<file path="src/rtl/antirrebote_multicanal_pkg.sv">
// Shared constants for the pushbutton debouncer: system clock rate and the
// helpers used to derive cycle counts from milliseconds.
package antirrebote_multicanal_pkg;

    localparam int CLK_HZ = 12_000_000;

    function automatic int ms_a_ciclos(input int ms);
        return (CLK_HZ / 1000) * ms;
    endfunction

    function automatic int max_int(input int a, input int b);
        return (a > b) ? a : b;
    endfunction

endpackage

</file>
<file path="src/rtl/antirrebote_canal.sv">
// One debounced button channel: two-flop synchroniser, stability filter,
// registered edge pulses and long-press / auto-repeat pulse.
module antirrebote_canal
    import antirrebote_multicanal_pkg::*;
#(
    parameter int   DEBOUNCE_CYCLES = ms_a_ciclos(20),
    parameter int   HOLD_CYCLES     = ms_a_ciclos(1000),
    parameter int   REPEAT_CYCLES   = ms_a_ciclos(200),
    parameter logic NIVEL_REPOSO    = 1'b0
) (
    input  logic clk,
    input  logic rst,
    input  logic btn,
    output logic btn_clean,
    output logic pulso_sube,
    output logic pulso_baja,
    output logic pulso_largo
);

    localparam int CW = $clog2(DEBOUNCE_CYCLES + 1);
    localparam int HW = $clog2(max_int(HOLD_CYCLES, REPEAT_CYCLES) + 1);
    localparam logic [CW-1:0] CNT_MAX   = CW'(DEBOUNCE_CYCLES);
    localparam logic [HW-1:0] HOLD_LOAD = HW'(HOLD_CYCLES);
    localparam logic [HW-1:0] REP_LOAD  = HW'(REPEAT_CYCLES);

    logic          s1;
    logic          s2;
    logic          candidato;
    logic [CW-1:0] cnt;
    logic [HW-1:0] hold_tmr;
    logic          cambia;

    // The clean level flips on this edge; a falling edge must win over a repeat.
    assign cambia = (s2 == candidato) && (cnt == CNT_MAX) && (btn_clean != candidato);

    always_ff @(posedge clk or posedge rst) begin
        if (rst) begin
            s1          <= NIVEL_REPOSO;
            s2          <= NIVEL_REPOSO;
            candidato   <= NIVEL_REPOSO;
            btn_clean   <= NIVEL_REPOSO;
            cnt         <= '0;
            hold_tmr    <= HOLD_LOAD;
            pulso_sube  <= 1'b0;
            pulso_baja  <= 1'b0;
            pulso_largo <= 1'b0;
        end else begin
            s1          <= btn;
            s2          <= s1;
            pulso_sube  <= 1'b0;
            pulso_baja  <= 1'b0;
            pulso_largo <= 1'b0;

            if (s2 != candidato) begin
                candidato <= s2;
                cnt       <= '0;
            end else if (cnt != CNT_MAX) begin
                cnt <= cnt + 1'b1;
            end else if (btn_clean != candidato) begin
                btn_clean  <= candidato;
                pulso_sube <= candidato;
                pulso_baja <= ~candidato;
            end

            // Down-counter holds the cycles left until the next long-press pulse;
            // zero means expired with repeat disabled.
            if (btn_clean && !cambia) begin
                if (hold_tmr == HW'(1)) begin
                    pulso_largo <= 1'b1;
                    hold_tmr    <= REP_LOAD;
                end else if (hold_tmr != '0) begin
                    hold_tmr <= hold_tmr - 1'b1;
                end
            end else begin
                hold_tmr <= HOLD_LOAD;
            end
        end
    end

endmodule

</file>
<file path="src/rtl/antirrebote_multicanal.sv">
// N independent debounced button channels; outputs are the per-channel
// signals concatenated by channel index.
module antirrebote_multicanal
    import antirrebote_multicanal_pkg::*;
#(
    parameter int   N_CANALES       = 4,
    parameter int   DEBOUNCE_CYCLES = ms_a_ciclos(20),
    parameter int   HOLD_CYCLES     = ms_a_ciclos(1000),
    parameter int   REPEAT_CYCLES   = ms_a_ciclos(200),
    parameter logic NIVEL_REPOSO    = 1'b0
) (
    input  logic                 clk,
    input  logic                 rst,
    input  logic [N_CANALES-1:0] btn,
    output logic [N_CANALES-1:0] btn_clean,
    output logic [N_CANALES-1:0] pulso_sube,
    output logic [N_CANALES-1:0] pulso_baja,
    output logic [N_CANALES-1:0] pulso_largo
);

    for (genvar i = 0; i < N_CANALES; i++) begin : g_canal
        antirrebote_canal #(
            .DEBOUNCE_CYCLES (DEBOUNCE_CYCLES),
            .HOLD_CYCLES     (HOLD_CYCLES),
            .REPEAT_CYCLES   (REPEAT_CYCLES),
            .NIVEL_REPOSO    (NIVEL_REPOSO)
        ) u_canal (
            .clk         (clk),
            .rst         (rst),
            .btn         (btn[i]),
            .btn_clean   (btn_clean[i]),
            .pulso_sube  (pulso_sube[i]),
            .pulso_baja  (pulso_baja[i]),
            .pulso_largo (pulso_largo[i])
        );
    end

endmodule

</file>
<file path="config.mk">
export PLATFORM = asap7
export DESIGN_NAME = antirrebote_multicanal
export DESIGN_NICKNAME = d
export VERILOG_FILES = /design/src/rtl/antirrebote_multicanal_pkg.sv /design/src/rtl/antirrebote_canal.sv /design/src/rtl/antirrebote_multicanal.sv
export SDC_FILE = /design/constraint.sdc
export NUM_CORES = 1
export LEC_CHECK = 0
export ABC_AREA = 1
export BUFFER_PORTS_ARGS = -buffer_cell BUFx2_ASAP7_75t_R
export CORE_ASPECT_RATIO = 2
export CORE_MARGIN = 1.2
export CORE_UTILIZATION = 40
export CORNER = BC
export DETAILED_ROUTE_END_ITERATION = 16
export SLEW_MARGIN = 20
export SYNTH_ARGS = -nofsm -noshare
export SYNTH_HDL_FRONTEND = slang
export SYNTH_HIERARCHICAL = 1
export SYNTH_MINIMUM_KEEP_SIZE = 0
export SYNTH_SLANG_ARGS = --single-unit
</file>
<file path="constraint.sdc">
# times in ps, capacitances in fF
create_clock -name clk -period 590 [get_ports clk]
set_input_delay 118 -clock clk [delete_from_list [all_inputs] [get_ports clk]]
set_output_delay 118 -clock clk [all_outputs]
set_load 5 [all_outputs]
</file>
<file path="asap7_excerpts/config.mk">
# Excerpt of asap7/config.mk
# A value set with ?= is a default, which the design's own settings replace.
export DONT_USE_CELLS          = *x1p*_ASAP7* *xp*_ASAP7*
export DONT_USE_CELLS          += SDF* ICG*
export IO_PLACER_H             ?= M4
export IO_PLACER_V             ?= M5
export PLACE_DENSITY ?= 0.60
export MIN_ROUTING_LAYER       ?= M2
export MIN_CLK_ROUTING_LAYER   ?= M4
export MAX_ROUTING_LAYER       ?= M7
</file>
<file path="asap7_excerpts/tech.lef">
# Excerpt of asap7/lef/asap7_tech_1x_201209.lef
LAYER M1
  TYPE ROUTING ;
  DIRECTION VERTICAL ;
  PITCH 0.036 ;
  WIDTH 0.018 ;
END M1
LAYER M2
  TYPE ROUTING ;
  DIRECTION HORIZONTAL ;
  WIDTH 0.018 ;
  PITCH 0.045 0.036 ;
END M2
LAYER M3
  TYPE ROUTING ;
  DIRECTION VERTICAL ;
  PITCH 0.036 ;
  WIDTH 0.018 ;
END M3
LAYER M4
  TYPE ROUTING ;
  DIRECTION HORIZONTAL ;
  PITCH 0.048 ;
  WIDTH 0.024 ;
END M4
LAYER M5
  TYPE ROUTING ;
  DIRECTION VERTICAL ;
  PITCH 0.048 ;
  WIDTH 0.024 ;
END M5
LAYER M6
  TYPE ROUTING ;
  DIRECTION HORIZONTAL ;
  PITCH 0.064 ;
  WIDTH 0.032 ;
END M6
LAYER M7
  TYPE ROUTING ;
  DIRECTION VERTICAL ;
  PITCH 0.064 ;
  WIDTH 0.032 ;
  TYPE ROUTING ;
  DIRECTION VERTICAL ;
END M7
# Excerpt of asap7/lef/asap7sc7p5t_28_R_1x_220121a.lef
SITE asap7sc7p5t
  CLASS CORE ;
  SIZE 0.054 BY 0.270 ;
END asap7sc7p5t
</file>
<file path="asap7_excerpts/setRC.tcl">
# Excerpt of asap7/setRC.tcl
# kohm/um and fF/um, for estimates until the routed wires are extracted.
set_layer_rc -layer M2 -resistance 4.62311E-02 -capacitance 1.84542E-01
set_layer_rc -layer M3 -resistance 3.63251E-02 -capacitance 1.53955E-01
set_layer_rc -layer M4 -resistance 2.03083E-02 -capacitance 1.89434E-01
set_layer_rc -layer M5 -resistance 1.93005E-02 -capacitance 1.71593E-01
set_layer_rc -layer M6 -resistance 1.18619E-02 -capacitance 1.76146E-01
set_layer_rc -layer M7 -resistance 1.25311E-02 -capacitance 1.47030E-01
set_wire_rc -signal -resistance 3.23151E-02 -capacitance 1.73323E-01
set_wire_rc -clock -resistance 5.13971E-02 -capacitance 1.44549E-01
</file>
<file path="asap7_excerpts/cells.lib">
/* Parts of the Liberty data used for synthesis and timing (excerpt, values as in the source). It
   holds, for a selection of cell families, the type with the most total area after synthesis (run
   1). It also covers part of the worst setup path after layout (run 1). Delay tables are given for
   some arcs of that path, cut to the rows and columns near its slews and loads. Further tables are
   examples, with their first few index points only. All files have the units and conditions of the
   first. Other cells, attributes and tables are omitted. */
/* asap7/lib/NLDM/asap7sc7p5t_INVBUF_RVT_FF_nldm_220122.lib.gz */
library (asap7sc7p5t_INVBUF_RVT_FF_nldm_211120) {
  delay_model : table_lookup;
  capacitive_load_unit (1,ff);
  leakage_power_unit : "1pW";
  time_unit : "1ps";
  voltage_unit : "1V";
  nom_temperature : 0;
  nom_voltage : 0.77;
  operating_conditions (PVT_0P77V_0C) {
    process : 1;
    temperature : 0;
    voltage : 0.77;
  }
  lu_table_template (delay_template_7x7_x1) {
    variable_1 : input_net_transition;
    variable_2 : total_output_net_capacitance;
  }
  cell (BUFx2_ASAP7_75t_R) {
    area : 0.0729;
    pin (Y) {
      direction : output;
      function : "A";
      max_capacitance : 92.16;
      timing () {
        related_pin : "A";
        timing_sense : positive_unate;
        timing_type : combinational;
        cell_rise (delay_template_7x7_x1) {
          index_1 ("10, 20, 40, 80");
          index_2 ("1.44, 2.88, 5.76");
          values ( \
            "14.375, 16.6819, 20.7855", \
            "17.1077, 19.4002, 23.4934", \
            "20.8177, 23.184, 27.2907", \
            "25.6039, 28.1015, 32.3042" \
          );
        }
      }
    }
    pin (A) {
      direction : input;
      capacitance : 0.577042;
    }
  }
  cell (INVx2_ASAP7_75t_R) {
    area : 0.05832;
    pin (Y) {
      direction : output;
      function : "!A";
      max_capacitance : 92.16;
      timing () {
        related_pin : "A";
        timing_sense : negative_unate;
        timing_type : combinational;
        cell_rise (delay_template_7x7_x1) {
          index_1 ("20, 40");
          index_2 ("2.88, 5.76");
          values ( \
            "11.2629, 15.8389", \
            "14.9511, 21.1601" \
          );
        }
      }
    }
    pin (A) {
      direction : input;
      capacitance : 1.32045;
    }
  }
}
/* asap7/lib/NLDM/asap7sc7p5t_OA_RVT_FF_nldm_211120.lib.gz */
library (asap7sc7p5t_OA_RVT_FF_nldm_211120) {
  cell (OAI21x1_ASAP7_75t_R) {
    area : 0.11664;
    leakage_power () {
      value : 91.5746;
    }
    pin (Y) {
      direction : output;
      function : "(!A1 * !A2) + (!B)";
      max_capacitance : 46.08;
    }
    pin (A1) {
      direction : input;
      capacitance : 1.23921;
    }
    pin (A2) {
      direction : input;
      capacitance : 1.07892;
    }
    pin (B) {
      direction : input;
      capacitance : 1.37889;
    }
  }
}
/* asap7/lib/NLDM/asap7sc7p5t_SIMPLE_RVT_FF_nldm_211120.lib.gz */
library (asap7sc7p5t_SIMPLE_RVT_FF_nldm_250407) {
  power_lut_template (power_template_7x7) {
    variable_1 : input_transition_time;
    variable_2 : total_output_net_capacitance;
  }
  cell (NAND2x1_ASAP7_75t_R) {
    area : 0.08748;
    cell_leakage_power : 73.0228;
    leakage_power () {
      value : 73.0228;
    }
    pin (Y) {
      direction : output;
      function : "(!A) + (!B)";
      max_capacitance : 46.08;
    }
    pin (A) {
      direction : input;
      capacitance : 1.07898;
    }
    pin (B) {
      direction : input;
      capacitance : 1.08055;
    }
  }
  cell (NOR2x1_ASAP7_75t_R) {
    area : 0.08748;
    cell_leakage_power : 45.8729;
    leakage_power () {
      value : 45.8729;
    }
    pin (Y) {
      direction : output;
      function : "(!A * !B)";
      max_capacitance : 46.08;
      internal_power () {
        related_pin : "B";
        rise_power (power_template_7x7) {
          index_1 ("5, 10, 20");
          index_2 ("0.72, 1.44, 2.88");
          values ( \
            "0.582777, 0.596245, 0.607077", \
            "0.567803, 0.578972, 0.593691", \
            "0.565157, 0.570824, 0.580211" \
          );
        }
      }
    }
    pin (A) {
      direction : input;
      capacitance : 1.08944;
    }
    pin (B) {
      direction : input;
      capacitance : 1.10419;
    }
  }
}
/* asap7/lib/NLDM/asap7sc7p5t_SEQ_RVT_FF_nldm_220123.lib */
library (asap7sc7p5t_SEQ_RVT_FF_nldm_220123) {
  lu_table_template (delay_template_7x7) {
    variable_1 : input_net_transition;
    variable_2 : total_output_net_capacitance;
  }
  power_lut_template (passive_power_template_7x1) {
    variable_1 : input_transition_time;
  }
  cell (DFFASRHQNx1_ASAP7_75t_R) {
    area : 0.37908;
    leakage_power () {
      value : 190.671;
    }
    pin (QN) {
      direction : output;
      function : "IQN";
      max_capacitance : 46.08;
      timing () {
        related_pin : "CLK";
        timing_sense : non_unate;
        timing_type : rising_edge;
        cell_fall (delay_template_7x7) {
          index_1 ("10, 20");
          index_2 ("1.44, 2.88, 5.76");
          values ( \
            "41.9779, 48.2945, 57.9249", \
            "44.7739, 51.0991, 60.73" \
          );
        }
      }
    }
    pin (CLK) {
      direction : input;
      capacitance : 0.503152;
      internal_power () {
        when : "(!D * !RESETN * !SETN * !QN)";
        rise_power (passive_power_template_7x1) {
          index_1 ("5, 10");
          values ( \
            "0.3345, 0.32966" \
          );
        }
      }
    }
    pin (D) {
      direction : input;
      capacitance : 0.623429;
    }
    pin (RESETN) {
      direction : input;
      capacitance : 0.802909;
    }
    pin (SETN) {
      direction : input;
      capacitance : 1.16446;
    }
    ff (IQN,IQNN) {
      clear : "!SETN";
      clocked_on : "CLK";
      next_state : "!D";
      preset : "!RESETN";
    }
  }
}
</file>
Yosys cells after proc, flatten, opt, wreduce, memory -nomap -nowiden
Cells that the tools add are included.
{ "op_classes": {"n_reduce_logical": 28, "n_bitwise": 12, "n_mux": 52, "eq_ne": 28, "add_sub_neg": 8} }
{ "op_table": {"columns": ["operator", "count"], "rows": [
  ["$mux 24", 12],
  ["$mux 18", 8],
  ["$eq 24x1->1 const B", 4],
  ["$reduce_bool 24->1", 4],
  ["$sub 24x1->24 const B", 4],
  ["$add 18x1->18 const B", 4],
  ["$eq 18x18->1 const B", 4],
  ["$ne 18x18->1 const B", 4],
  ["$mux 1", 32],
  ["$logic_and 1x1->1", 12],
  ["$ne 3x3->1 const B", 4],
  ["$not 1->1", 12],
  ["$reduce_and 3->1", 4],
  ["$ne 1x1->1", 8],
  ["$reduce_bool 2->1", 4],
  ["$eq 1x1->1", 4],
  ["$logic_not 1->1", 4]
]} }
{ "word_totals": {"output_inout_bits": 16, "in_bits": 6, "register_bits": 196, "word_cells": 164} }

Longest topological paths before layout
Gate-level depths: netlist (run 1).
{ "logic_depth": {"depth_word": 6, "mapped_depth": 10, "depth_no_buf": 9} }

Hierarchy
Netlist (run 1), hierarchy kept.
{ "by_module_without_submodules": {"columns": ["mod", "area_per_inst_um2", "cells_per_inst", "n_inst"], "rows": [
  ["antirrebote_canal", 43.725, 307, 4]
]} }

Least setup slack after synthesis (run 1)
Ideal clock, no wire load.
{ "synth_path": {"path_kind": "register to register", "startpoint": "reg g_canal[0].u_canal.hold_tmr[0]", "endpoint": "reg g_canal[0].u_canal.hold_tmr[14]", "setup_ps": 15.4, "t_required_ps": 574.6, "arrival_ps": 184.7, "stages_incl_launch_ff": 8, "setup_slack_ps": 389.9, "path_buffers": 0, "path_cell_list": "DFFASRHQNx1 NAND2x2 NOR2x2 NAND2x1 NOR2x1 NAND2x1 XNOR2x2 AOI211x1"} }
{ "synth_between": {"elab_chain_len": 4, "elab_cells_between_ends": 7, "cone_classes": "1 x add/sub; 2 x eq/ne; 3 x mux; 1 x reduce/logical"} }
{ "synth_lines": {"columns": ["item", "line_no", "rtl"], "rows": [
  ["start, declared", "antirrebote_canal.sv:30", "logic [HW-1:0] hold_tmr;"],
  ["start signal, assigned", "antirrebote_canal.sv:72", "hold_tmr <= hold_tmr - 1'b1;"],
  ["$sub 24x1->24", "antirrebote_canal.sv:72", null],
  ["$mux 24", "antirrebote_canal.sv:71", "end else if (hold_tmr != '0) begin"],
  ["$mux 24", "antirrebote_canal.sv:68", "if (hold_tmr == HW'(1)) begin"],
  ["$mux 24", "antirrebote_canal.sv:67", "if (btn_clean && !cambia) begin"]
]} }
Parallel ways exist; a longest one is shown, timed or not. The select of a mux whose other input is x is not followed.
A chain may end at the register's enable or synchronous reset.

Final worst setup path (run 1)
{ "layout_path": {"startpoint": "reg g_canal[1].u_canal.btn_clean", "endpoint": "out btn_clean[1]"} }
{ "layout_rtl": {"columns": ["item", "line_no", "rtl"], "rows": [
  ["start, declared", "antirrebote_canal.sv:14", "output logic btn_clean,"],
  ["start signal, assigned", "antirrebote_canal.sv:60", "btn_clean <= candidato;"],
  ["end, declared", "antirrebote_multicanal.sv:15", "output logic [N_CANALES-1:0] btn_clean,"]
]} }
No word-level cell between the ends.

Cells and area after synthesis (run 1), for the excerpt's cell types
{ "synth_cells_by_type": {"columns": ["cell_type", "count", "total_area_um2"], "rows": [
  ["DFFASRHQNx1", 196, 74.300],
  ["NOR2x1", 196, 17.146],
  ["NAND2x1", 152, 13.297],
  ["OAI21x1", 76, 8.865],
  ["BUFx2", 8, 0.583],
  ["INVx2", 4, 0.233],
  ["other types (23)", 596, 60.478],
  ["all cells", 1228, 174.902]
]} }

Cell delays on the worst setup path of the routed design (run 1)
Loads are pin plus wire capacitance. Wire resistance can move a delay away from a plain table lookup.
{ "layout_launch": {"path_kind": "register to output", "launch_clk_at_ps": 63.6} }
{ "layout_arcs": {"columns": ["cell_type", "pins", "edges", "input_wire_delay_ps", "in_slew_ps", "fanout", "load_fF", "cell_delay_ps"], "rows": [
  ["DFFASRHQNx1", "CLK->QN", "rise->fall", 0.0, 11.8, 3, 4.02, 52.4],
  ["INVx2", "A->Y", "fall->rise", 0.3, 33.8, 4, 4.51, 16.9],
  ["BUFx2", "A->Y", "rise->rise", 0.2, 22.2, 1, 5.31, 22.9]
]} }
{ "layout_capture": {"arrival_ps": 157.1, "t_required_ps": 472.0, "setup_slack_ps": 314.9} }

==> summary.json, run 1 <==
{
  "clock_tree": {
    "numCtsBuffers": 17,
    "clk_pin_slew_ps": 12,
    "tritoncts_clock_tree": "done",
    "clock_tree_buffer_depth": 2,
    "cts_num_sinks": 196,
    "post_cts.repair.setup_buffers": 0,
    "htreeDepth": 4,
    "cts_hold_repair.buffers": 0,
    "post_cts.resized_instances": 0,
    "clock-root-buffer": "BUFx8_ASAP7_75t_R",
    "clk-insertion-delay-late_ps": 66
  },
  "yosys": {
    "yosys_warn_count": 36,
    "synth.largest_area_cell": "DFFASRHQNx1_ASAP7_75t_R",
    "postSynthCellCount": 1228,
    "post_synth_num_cell_types": 29,
    "leading_post_synthesis_cells_by_cell_area": "DFFASRHQNx1_ASAP7_75t_R (42%), NOR2x1_ASAP7_75t_R (9.8%), NAND2x1_ASAP7_75t_R (7.6%)",
    "synth-compound-area-share_pct": 12.9,
    "ys_seq_elements": 196,
    "netlist.area_leader.share_pct": 42.5,
    "avg_inst_size_synth_um2": 0.142,
    "ys_seq_area_share_pct": 42.5,
    "synth_xor_area_share_pct": 6.24,
    "post_synth_fa_ha_maj_area_fraction_pct": 0,
    "synth_area_um2": 175,
    "synth-simple-area-share_pct": 32.9,
    "synth_comb_area_leader": "simple AND/OR/NAND/NOR gates"
  },
  "floorplanning": {
    "top_level_ports": 22,
    "initial_utilization_pct": 40.7,
    "design.core.area_um2": 430,
    "num_rows": 108,
    "die-area_um2": 549,
    "chipHeight_um": 32.0,
    "fp.dieW_um": 17.2
  },
  "sta": {
    "maxSlewViolCount": 0,
    "hold_slack_ps": 30.1,
    "finalHoldViolCount": 0,
    "timing.clock.skew_ps": 8.30,
    "final_min_period_over_clock_period_pct": 46.6,
    "finalCriticalPeriod_ps": 275,
    "worst-slew-pin-transition_ps": 205,
    "max_freq_mhz": 3640,
    "finalWorstSetupSlack_ps": 315,
    "timing.setup.tns_ps": 0,
    "relSlewSlack_pct": 35.8,
    "setup_repair_after_global_routing_missed_its_margin": "false",
    "setup_viol": 0
  },
  "critical_path": {
    "worstPathArrival_ps": 157,
    "cp-start-kind": "flip-flop",
    "end_kind": "output port",
    "critPathKind": "flip-flop to output port",
    "critPathLaunch": "g_canal[1].u_canal/btn_clean",
    "critical_path.reg2reg.startpoint": "g_canal[3].u_canal/candidato",
    "crit_fanout": 4,
    "critical_path_required_ps": 472
  },
  "placement": {
    "place.detailed.hpwl_mm": 2.31,
    "gp_congestion": 0.556,
    "post_dp_cell_area_um2": 190,
    "placement.io_buffers": 21,
    "dp_worst_setup_slack_ps": 326,
    "dp.cells": 1641
  },
  "grt": {
    "grt_max_degree": 50,
    "globalRoute.totalOverflow": 0,
    "first_global_vias": 10300,
    "track_usage_pct": 6.86,
    "wire_length_of_the_first_global_routing_pass_mm": 4.98
  },
  "drt": {
    "wire_per_inst_um": 1.80,
    "remaining_drc_errors": 0,
    "postRouteWirelength_mm": 3.01,
    "num_vias": 10500,
    "vias_per_cell": 6.27,
    "ant_nets": 0,
    "dr.pass1.iters": 4,
    "drt_first_iter_violations": 168
  },
  "flow_run": {
    "cap_violations": 0
  },
  "layout": {
    "num_antenna_cells": 0,
    "final_area_um2": 197,
    "final_layout_size_suffix_gt1_share_pct": 16.3,
    "utilization_pct": 45.9,
    "final-instance-count-excl-fill": 1673,
    "syn2layout_area_growth_pct": 12.7,
    "layout.nets": 1450,
    "layout_common_cells": "NOR2x1_ASAP7_75t_R (196), DFFASRHQNx1_ASAP7_75t_R (196), TIEHIx1_ASAP7_75t_R (196)"
  },
  "pwr": {
    "totalPowerFinal_mw": 0.910,
    "power.static_leakage_nw": 92.6,
    "power.density_nw_per_um2": 4610,
    "vdd.ir_drop.worst_mv": 3.07
  },
  "hold_path": {
    "hold_path.startpoint": "g_canal[2].u_canal/s1",
    "worst_hold_path_type": "flip-flop to flip-flop"
  },
  "status": {
    "status": "finished clean"
  }
}
metal layers:
metal | wire length, um | share of wire (%) | up-vias | track usage (%)
M1 | - | - | 4143 | -
M2 | 999 | 33 | 6118 | 12.3
M3 | 1870 | 62 | 204 | 17.4
M4 | 88 | 2.9 | 28 | 1.27
M5 | 48 | 1.6 | 0 | 1.71
M6 | 0 | 0 | 0 | 0
M7 | 0 | 0 | - | 0
worst paths after layout:
path	end	depth (start not counted)	slack (ps)
worst max-delay path	btn_clean[1]	2	315
worst min-delay path	g_canal[2].u_canal/s2	1	30
worst max register to register	g_canal[3].u_canal/hold_tmr[15]	7	321
worst min register to register	g_canal[2].u_canal/s2	1	30
max in group asynchronous	g_canal[0].u_canal/cnt[10]	3	386
min in group asynchronous	g_canal[2].u_canal/hold_tmr[22]	2	68
final cells by class:
class	instances	area (um^2)
flip-flops and latches	196	74.3
multi-input cells	840	91.0
fillers	2221	233
clock inverters	11	1.52
tie cells	196	8.57
clock buffers	21	5.92
inverters	168	7.64
well taps	216	6.30
repair buffers	25	1.88
cell families after synthesis:
family,count (synthesis)
compound gates,192
xor+xnor,68
buf+inv,188
flops,196
other cells,4
simple gates,580
synthesized netlist by cell type:
cell and n:
DFFASRHQNx1_ASAP7_75t_R 196, NOR2x1_ASAP7_75t_R 196, INVx1_ASAP7_75t_R 156, NAND2x1_ASAP7_75t_R 152, OAI21x1_ASAP7_75t_R 76, AND3x1_ASAP7_75t_R 68
XOR2x2_ASAP7_75t_R 52, AO21x1_ASAP7_75t_R 44, AND2x2_ASAP7_75t_R 40, AOI211x1_ASAP7_75t_R 28, AOI21x1_ASAP7_75t_R 28, AND4x1_ASAP7_75t_R 24
NOR3x1_ASAP7_75t_R 24, NAND2x2_ASAP7_75t_R 20, NAND3x1_ASAP7_75t_R 20, NOR2x2_ASAP7_75t_R 16, OA21x2_ASAP7_75t_R 16, XNOR2x2_ASAP7_75t_R 16
BUFx2_ASAP7_75t_R 8, BUFx3_ASAP7_75t_R 8, INVx3_ASAP7_75t_R 8, AND2x4_ASAP7_75t_R 4, AND5x1_ASAP7_75t_R 4, BUFx4f_ASAP7_75t_R 4
INVx2_ASAP7_75t_R 4, NOR3x2_ASAP7_75t_R 4, OR3x1_ASAP7_75t_R 4, OR4x1_ASAP7_75t_R 4, TIEHIx1_ASAP7_75t_R 4
where the power goes:
part / total [mW] / switching (mW) / internal [mW]
Combinational: 0.0598 / 0.0448 / 0.0149
Sequential: 0.328 / 0.00546 / 0.323
Clock: 0.522 / 0.221 / 0.301
registers in the layout, indices dropped and copies added (netlist names):
signal and flops:
g_canal.u_canal/candidato 4, g_canal.u_canal/pulso_largo 4, g_canal.u_canal/btn_clean 4, g_canal.u_canal/s2 4
g_canal.u_canal/pulso_sube 4, g_canal.u_canal/s1 4, g_canal.u_canal/hold_tmr 96, g_canal.u_canal/cnt 72
g_canal.u_canal/pulso_baja 4
worst max-delay path: stages, from the launching register on:
cell and delay [ps]:
DFFASRHQNx1_ASAP7_75t_R 52, INVx2_ASAP7_75t_R 17, BUFx2_ASAP7_75t_R 23
Power figures use the tool's default switching activity.
==> run 2: changes to the inputs <==
==> constraint.sdc (replaced) <==
# times in ps, capacitances in fF
create_clock -name clk -period 258 [get_ports clk]
set_input_delay 51.6 -clock clk [delete_from_list [all_inputs] [get_ports clk]]
set_output_delay 51.6 -clock clk [all_outputs]
set_load 5 [all_outputs]
==> run 2 against run 1 <==
Highest routed layer unchanged. Hold slack worse by 27 ps. Sequential power is 130% higher. Clock power up 130%.
==> summary.json, run 2 (synthesis results as in run 1) <==
{
  "status": {
    "status": "finished clean"
  },
  "layout": {
    "largest_register_ffs": {"value": 96, "change": "unchanged"},
    "layout.nets": {"value": 1474, "change": "+1.7%"},
    "final_area": {"value": 200, "unit": "um^2", "change": "+1.3%"},
    "num_antenna_cells": {"value": 0, "change": "unchanged"},
    "largest_register": "g_canal.u_canal/hold_tmr",
    "layout_common_cells": "NOR2x1_ASAP7_75t_R (196), DFFASRHQNx1_ASAP7_75t_R (196), TIEHIx1_ASAP7_75t_R (196)",
    "final_layout_size_suffix_gt1_share": {"value": 17.6, "unit": "%", "change": "+1.4 points"},
    "largestRegisters": "g_canal.u_canal/hold_tmr (96), g_canal.u_canal/cnt (72)",
    "syn2layout_area_growth_pct": 14.2
  },
  "sta": {
    "maxSlewViolCount": {"value": 0, "change": "unchanged"},
    "timing.setup.tns": {"value": 0, "unit": "ps", "change": "unchanged"},
    "timing.clock.skew": {"value": 7.77, "unit": "ps", "change": "-0.533 ps"},
    "hold_slack": {"value": 3.12, "unit": "ps", "change": "-27.0 ps"},
    "max_freq_mhz": 4200,
    "worst-slew-pin-transition": {"value": 125, "unit": "ps", "change": "-80.3 ps"},
    "finalWorstSetupSlack": {"value": 20.0, "unit": "ps", "change": "-295 ps"},
    "relSlewSlack": {"value": 60.9, "unit": "%", "change": "+25 points"},
    "finalCriticalPeriod_ps": 238,
    "final_min_period_over_clock_period_pct": 92.2,
    "finalHoldViolCount": {"value": 0, "change": "unchanged"},
    "setup_viol": {"value": 0, "change": "unchanged"},
    "setup_repair_after_global_routing_missed_its_margin": "false"
  },
  "pwr": {
    "power.static_leakage": {"value": 95.1, "unit": "nW", "change": "+2.7%"},
    "power.density": {"value": 10600, "unit": "nW/um^2", "change": "+130%"},
    "vdd.ir_drop.worst": {"value": 7.36, "unit": "mV", "change": "+140%"},
    "totalPowerFinal": {"value": 2.11, "unit": "mW", "change": "+130%"}
  },
  "floorplanning": {
    "die-area": {"value": 549, "unit": "um^2", "change": "unchanged"},
    "design.core.area": {"value": 430, "unit": "um^2", "change": "unchanged"},
    "fp.dieW": {"value": 17.2, "unit": "um", "change": "unchanged"},
    "top_level_ports": {"value": 22, "change": "unchanged"},
    "initial_utilization": {"value": 40.7, "unit": "%", "change": "unchanged"},
    "num_rows": {"value": 108, "change": "unchanged"},
    "chipHeight": {"value": 32.0, "unit": "um", "change": "unchanged"}
  },
  "drt": {
    "vias_per_cell": {"value": 6.22, "change": "-0.86%"},
    "wire_per_inst": {"value": 1.85, "unit": "um", "change": "+2.6%"},
    "postRouteWirelength": {"value": 3.13, "unit": "mm", "change": "+4.1%"},
    "ant_nets": {"value": 0, "change": "unchanged"},
    "drt_first_iter_violations": {"value": 163, "change": "-3.0%"},
    "num_vias": {"value": 10600, "change": "+0.56%"},
    "remaining_drc_errors": {"value": 0, "change": "unchanged"},
    "dr.pass1.iters": {"value": 4, "change": "unchanged"}
  },
  "grt": {
    "wire_length_of_the_first_global_routing_pass": {"value": 5.18, "unit": "mm", "change": "+4.0%"},
    "grt_max_degree": {"value": 50, "change": "unchanged"},
    "track_usage": {"value": 7.20, "unit": "%", "change": "+0.33 points"},
    "globalRoute.totalOverflow": {"value": 0, "change": "unchanged"},
    "first_global_vias": {"value": 10400, "change": "+1.7%"}
  },
  "critical_path": {
    "cp-start-kind": "flip-flop",
    "end_kind": "flip-flop",
    "critPathKind": "flip-flop to flip-flop",
    "crit_fanout": {"value": 10, "change": "+6"},
    "worstPathArrival": {"value": 282, "unit": "ps", "change": "+125 ps"},
    "critical_path_required": {"value": 302, "unit": "ps", "change": "-170 ps"}
  },
  "clock_tree": {
    "cts_num_sinks": {"value": 196, "change": "unchanged"},
    "htreeDepth": {"value": 4, "change": "unchanged"},
    "numCtsBuffers": {"value": 17, "change": "unchanged"},
    "clock-root-buffer": "BUFx8_ASAP7_75t_R",
    "clk_pin_slew": {"value": 13, "unit": "ps", "change": "about the same"},
    "post_cts.repair.setup_buffers": {"value": 0, "change": "unchanged"},
    "clock_tree_buffer_depth": {"value": 2, "change": "unchanged"},
    "post_cts.resized_instances": {"value": 0, "change": "unchanged"},
    "clk-insertion-delay-late": {"value": 64, "unit": "ps", "change": "-2 ps"},
    "tritoncts_clock_tree": "done"
  },
  "placement": {
    "placement.io_buffers": {"value": 21, "change": "unchanged"},
    "gp_congestion": {"value": 0.552, "change": "-0.74%"},
    "post_dp_cell_area": {"value": 191, "unit": "um^2", "change": "+0.88%"},
    "place.detailed.hpwl": {"value": 2.46, "unit": "mm", "change": "+6.5%"},
    "dp_worst_setup_slack": {"value": 25.6, "unit": "ps", "change": "-301 ps"}
  },
  "hold_path": {
    "worst_hold_path_type": "input port to flip-flop"
  },
  "flow_run": {
    "cap_violations": {"value": 0, "change": "unchanged"}
  }
}
run 2: cell types whose count changed in the layout (fill, tap and decap cells not counted):
cell | before | now
INVx5_ASAP7_75t_R | 6 | 2
BUFx6f_ASAP7_75t_R | 0 | 3
BUFx3_ASAP7_75t_R | 4 | 18
INVx3_ASAP7_75t_R | 10 | 9
CKINVDCx5p33_ASAP7_75t_R | 1 | 3
INVx4_ASAP7_75t_R | 1 | 5
CKINVDCx6p67_ASAP7_75t_R | 1 | 0
BUFx2_ASAP7_75t_R | 23 | 28
BUFx8_ASAP7_75t_R | 1 | 3
run 2: metrics by stage:
step                      cells  util (%)
after floorplan            1420         -
after global placement     1658      44.5
after detailed placement   1658      44.5
after CTS                  1697      46.5
after global routing       1697      46.5
final                      1697      46.5
run 2: worst paths after layout:
kind	end	from	slack, ps	depth (start not counted)
setup / recovery	g_canal[1].u_canal/hold_tmr[16]	g_canal[1].u_canal/cnt[8]	20	9
hold / removal	g_canal[2].u_canal/s1	btn[2]	3	2
setup reg to reg	g_canal[1].u_canal/hold_tmr[16]	g_canal[1].u_canal/cnt[8]	20	9
hold reg to reg	g_canal[2].u_canal/s2	g_canal[2].u_canal/s1	31	1
max in group asynchronous	g_canal[2].u_canal/s1	rst	159	3
min in group asynchronous	g_canal[0].u_canal/cnt[2]	rst	8	2
run 2: repair_timing:
item / in CTS / in global routing
endpoints found under the setup margin: 0 / 0
hold buffers: 7 / 0
hold endpoints to repair: 4 / 0
run 2: worst max-delay path: stages, from the launching register on:
cell,delay [ps]
DFFASRHQNx1_ASAP7_75t_R,54
INVx3_ASAP7_75t_R,15
NAND2x1_ASAP7_75t_R,9
NOR2x1_ASAP7_75t_R,10
NAND2x1_ASAP7_75t_R,10
INVx1_ASAP7_75t_R,9
NAND2x1_ASAP7_75t_R,12
OAI21x1_ASAP7_75t_R,42
NOR3x2_ASAP7_75t_R,41
NOR2x1_ASAP7_75t_R,14
run 2: area by class of cell:
class | instances | area [um^2]
clock buffer | 21 | 6.12
sequential | 196 | 74.3
timing repair buffer | 49 | 4.05
tie | 196 | 8.57
fill | 2235 | 230
inverter | 168 | 7.64
clock inverter | 11 | 1.68
multi-input combinational | 840 | 91.0
tap | 216 | 6.30
run 2: metal layers:
metal	vias up	wire [um]	global-route usage, %
M1	4191	-	-
M2	6081	978	12.5
M3	258	2010	18.7
M4	22	108	1.34
M5	0	38	1.48
M6	0	0	0
M7	-	0	0
run 2: power by group:
group	switching, mW	leakage, nW	internal, mW	total [mW]
sequential	0.0124	21.0	0.738	0.750
clock	0.506	6.95	0.709	1.21
combinational	0.105	67.2	0.0410	0.146
total	0.623	95.1	1.49	2.11
==> run 3: changes to the inputs <==
--- a/config.mk
+++ b/config.mk
@@ -15,6 +15,4 @@
 export SLEW_MARGIN = 20
 export SYNTH_ARGS = -nofsm -noshare
 export SYNTH_HDL_FRONTEND = slang
-export SYNTH_HIERARCHICAL = 1
-export SYNTH_MINIMUM_KEEP_SIZE = 0
 export SYNTH_SLANG_ARGS = --single-unit
==> run 3 against run 2 <==
Flip-flop and latch count did not move. Total power fell by 2.5%. Fmax fell by 2.7%. Clock power barely moved. Cell count fell by 5.2%. Core utilization rose by 0.16 points. Area after synthesis fell by 5.6%. Critical endpoint is now g_canal[2].u_canal.hold_tmr[8]. Highest routed layer unchanged.
==> summary.json, run 3 <==
{
  "status": {
    "status": "finished clean"
  },
  "floorplanning": {
    "design.core.area": {"value": 406, "unit": "um^2", "change": "-5.6%"},
    "die-area": {"value": 522, "unit": "um^2", "change": "-5.0%"},
    "chipHeight": {"value": 31.1, "unit": "um", "change": "-2.6%"},
    "initial_utilization": {"value": 40.7, "unit": "%", "change": "about the same"},
    "top_level_ports": {"value": 22, "change": "unchanged"},
    "fp.dieW": {"value": 16.8, "unit": "um", "change": "-2.5%"},
    "num_rows": {"value": 105, "change": "-2.8%"}
  },
  "sta": {
    "finalHoldViolCount": {"value": 0, "change": "unchanged"},
    "maxSlewViolCount": {"value": 0, "change": "unchanged"},
    "hold_slack": {"value": 10.5, "unit": "ps", "change": "+7.34 ps"},
    "timing.setup.tns": {"value": 0, "unit": "ps", "change": "unchanged"},
    "worst-slew-pin-transition": {"value": 104, "unit": "ps", "change": "-21.5 ps"},
    "timing.clock.skew": {"value": 6.69, "unit": "ps", "change": "-1.07 ps"},
    "final_min_period_over_clock_period": {"value": 94.8, "unit": "%", "change": "+2.6 points"},
    "max_freq": {"value": 4090, "unit": "MHz", "change": "-2.7%"},
    "setup_repair_after_global_routing_missed_its_margin": "false",
    "setup_viol": {"value": 0, "change": "unchanged"},
    "finalCriticalPeriod": {"value": 245, "unit": "ps", "change": "+6.61 ps"},
    "relSlewSlack": {"value": 67.6, "unit": "%", "change": "+6.7 points"}
  },
  "layout": {
    "num_antenna_cells": {"value": 0, "change": "unchanged"},
    "utilization": {"value": 46.6, "unit": "%", "change": "+0.16 points"},
    "largest_register_ffs": {"value": 96, "change": "unchanged"},
    "nFillCells": {"value": 2164, "change": "-3.2%"},
    "syn2layout_area_growth_pct": 14.6,
    "largest_register": "g_canal.u_canal.hold_tmr",
    "largestRegisters": "g_canal.u_canal.hold_tmr (96), g_canal.u_canal.cnt (72)",
    "layout_common_cells": "DFFASRHQNx1_ASAP7_75t_R (196), TIEHIx1_ASAP7_75t_R (196), NOR2x1_ASAP7_75t_R (159)",
    "layout.nets": {"value": 1392, "change": "-5.6%"},
    "final_layout_size_suffix_gt1_share": {"value": 18.1, "unit": "%", "change": "+0.46 points"}
  },
  "yosys": {
    "synth_area": {"value": 165, "unit": "um^2", "change": "-5.6%"},
    "post_synth_num_cell_types": {"value": 34, "change": "+17%"},
    "synth.most_common_cell": "DFFASRHQNx1_ASAP7_75t_R",
    "ys_seq_area_share": {"value": 45.0, "unit": "%", "change": "+2.5 points"},
    "netlist.area_leader.share": {"value": 45.0, "unit": "%", "change": "+2.5 points"},
    "synth.largest_area_cell": "DFFASRHQNx1_ASAP7_75t_R",
    "synth_async_sr_flop_share": {"value": 100, "unit": "%", "change": "unchanged"},
    "ys_seq_elements": {"value": 196, "change": "unchanged"},
    "leading_post_synthesis_cells_by_cell_area": "DFFASRHQNx1_ASAP7_75t_R (45%), NOR2x1_ASAP7_75t_R (8.4%), NAND2x1_ASAP7_75t_R (7.1%)",
    "avg_inst_size_synth": {"value": 0.144, "unit": "um^2", "change": "+1.0%"},
    "postSynth.topFlopCell": "DFFASRHQNx1_ASAP7_75t_R",
    "yosys_warn_count": {"value": 1, "change": "-97%"},
    "synth.cells.most_frequent": "DFFASRHQNx1_ASAP7_75t_R (196), NOR2x1_ASAP7_75t_R (159), INVx1_ASAP7_75t_R (153)",
    "postSynthCellCount": {"value": 1147, "change": "-6.6%"}
  },
  "clock_tree": {
    "clock-root-buffer": "BUFx8_ASAP7_75t_R",
    "tritoncts_clock_tree": "done",
    "clk_pin_slew": {"value": 15, "unit": "ps", "change": "about the same"},
    "clock_tree_buffer_depth": {"value": 2, "change": "unchanged"},
    "numCtsBuffers": {"value": 17, "change": "unchanged"},
    "cts_num_sinks": {"value": 196, "change": "unchanged"},
    "clk-insertion-delay-late": {"value": 63, "unit": "ps", "change": "about the same"},
    "htreeDepth": {"value": 4, "change": "unchanged"}
  },
  "grt": {
    "grt_max_degree": {"value": 42, "change": "-16%"},
    "globalRoute.totalOverflow": {"value": 0, "change": "unchanged"},
    "first_global_vias": {"value": 9734, "change": "-6.6%"},
    "track_usage": {"value": 6.86, "unit": "%", "change": "-0.33 points"},
    "wire_length_of_the_first_global_routing_pass": {"value": 4.69, "unit": "mm", "change": "-9.4%"}
  },
  "flow_run": {
    "cap_violations": {"value": 0, "change": "unchanged"}
  },
  "pwr": {
    "power.density": {"value": 10900, "unit": "nW/um^2", "change": "+2.9%"},
    "vdd.ir_drop.worst": {"value": 7.93, "unit": "mV", "change": "+7.7%"},
    "power.static_leakage": {"value": 91.1, "unit": "nW", "change": "-4.2%"}
  },
  "drt": {
    "remaining_drc_errors": {"value": 0, "change": "unchanged"},
    "ant_nets": {"value": 0, "change": "unchanged"},
    "postRouteWirelength": {"value": 2.84, "unit": "mm", "change": "-9.3%"},
    "num_vias": {"value": 9925, "change": "-5.9%"},
    "drt_first_iter_violations": {"value": 96, "change": "-41%"},
    "dr.pass1.iters": {"value": 4, "change": "unchanged"},
    "vias_per_cell": {"value": 6.17, "change": "-0.80%"},
    "wire_per_inst": {"value": 1.77, "unit": "um", "change": "-4.3%"}
  },
  "critical_path": {
    "end_kind": "flip-flop",
    "critical_path.reg2reg.startpoint": "g_canal[2].u_canal.hold_tmr[2]",
    "cp-start-kind": "flip-flop",
    "crit_fanout": {"value": 6, "change": "-4"},
    "critPathLaunch": "g_canal[2].u_canal.hold_tmr[2]",
    "critPathKind": "flip-flop to flip-flop",
    "worstPathArrival": {"value": 288, "unit": "ps", "change": "+6 ps"},
    "critical_path_required": {"value": 301, "unit": "ps", "change": "about the same"}
  },
  "placement": {
    "place.detailed.hpwl": {"value": 2.18, "unit": "mm", "change": "-11%"},
    "gp_congestion": {"value": 0.537, "change": "-2.8%"},
    "placement.io_buffers": {"value": 21, "change": "unchanged"}
  },
  "hold_path": {
    "hold_path.startpoint": "btn[3]",
    "worst_hold_path_type": "input port to flip-flop"
  }
}
==> run 3: cell count changes after synthesis, moves of 8 or more <==
cell and delta:
AOI21x1_ASAP7_75t_R +8, NAND2x1_ASAP7_75t_R -18, NOR2x1_ASAP7_75t_R -37, NAND2x2_ASAP7_75t_R -15, AOI211x1_ASAP7_75t_R -9, AO21x1_ASAP7_75t_R -11, NOR2x2_ASAP7_75t_R -10, OAI21x1_ASAP7_75t_R -19
OR4x1_ASAP7_75t_R +11, BUFx2_ASAP7_75t_R +20
==> run 3: repair_timing <==
item / CTS / global route
resized for setup: 0 / 0
endpoints found under the setup margin: 0 / 0
hold buffers: 7 / 1
endpoints found under the hold margin: 4 / 1
setup buffers: 0 / 0
==> run 3: final cells by class <==
class	instances	area, um^2	share of cell area [%]
clock buffer	26	6.47	3.42
multi-input combinational	756	80.9	42.8
sequential	196	74.3	39.3
inverter	162	7.33	3.88
timing repair buffer	57	4.91	2.60
tap	210	6.12	3.24
tie	196	8.57	4.53
clock inverter	6	0.525	0.278
==> run 3: cell families (layout without fill, tap and decap cells) <==
group	count (synthesis)	in the layout	share of synthesized area [%]
AND/OR/NAND/NOR	524	524	31.0
AO/OA/AOI/OAI	169	169	11.9
other	1	196	0.0265
buffers and inverters	194	251	5.95
XOR/XNOR	63	63	6.12
flip-flops	196	196	45.0
==> run 3: routing by layer <==
metal	global-route usage [%]	part of all wire [%]	vias up	routed length, um
M1	-	-	3934	-
M2	12.6	33	5735	933
M3	17.3	62	230	1770
M4	1.14	3.6	26	102
M5	1.62	1.4	0	40
M6	0	0	0	0
M7	0	0	-	0
==> run 3: final timing paths <==
kind	endpoint	slack (ps)	cells past startpoint
max	g_canal[2].u_canal.hold_tmr[8]	13	9
min	g_canal[3].u_canal.s1	10	3
max reg2reg	g_canal[2].u_canal.hold_tmr[8]	13	9
min reg2reg	g_canal[2].u_canal.s2	31	1
max in group asynchronous	g_canal[0].u_canal.cnt[4]	167	4
min in group asynchronous	g_canal[1].u_canal.cnt[13]	11	2
==> run 3: per-stage QoR <==
| step | instance area (um^2) | power (mW) | setup WS (ps) | instances |
|---|---|---|---|---|
| final | 189 | 2.06 | 13.4 | 1609 |
| after global routing | 189 | 2.12 | 5.24 | 1609 |
| after CTS | 189 | 2.08 | 14.4 | 1608 |
| after detailed placement | 182 | 0.894 | 21.6 | 1569 |
| after global placement | 182 | 0.893 | 27.1 | 1569 |
| after floorplan | 174 | 0.872 | 18.1 | 1342 |
==> run 3: worst max-delay path, cell delays in order, from the launching register on <==
cell,delay [ps]
DFFASRHQNx1_ASAP7_75t_R,50
NAND2x1_ASAP7_75t_R,24
NOR2x1_ASAP7_75t_R,25
NAND2x2_ASAP7_75t_R,24
NOR2x2_ASAP7_75t_R,17
NAND2x2_ASAP7_75t_R,16
NOR2x1_ASAP7_75t_R,13
INVx1_ASAP7_75t_R,24
NOR2x1_ASAP7_75t_R,21
AOI21x1_ASAP7_75t_R,12
==> run 3: where the power goes <==
group | total [mW] | internal, mW | switching, mW
logic | 0.129 | 0.0360 | 0.0933
registers | 0.751 | 0.738 | 0.0128
clock network | 1.18 | 0.711 | 0.466
total | 2.06 | 1.49 | 0.572
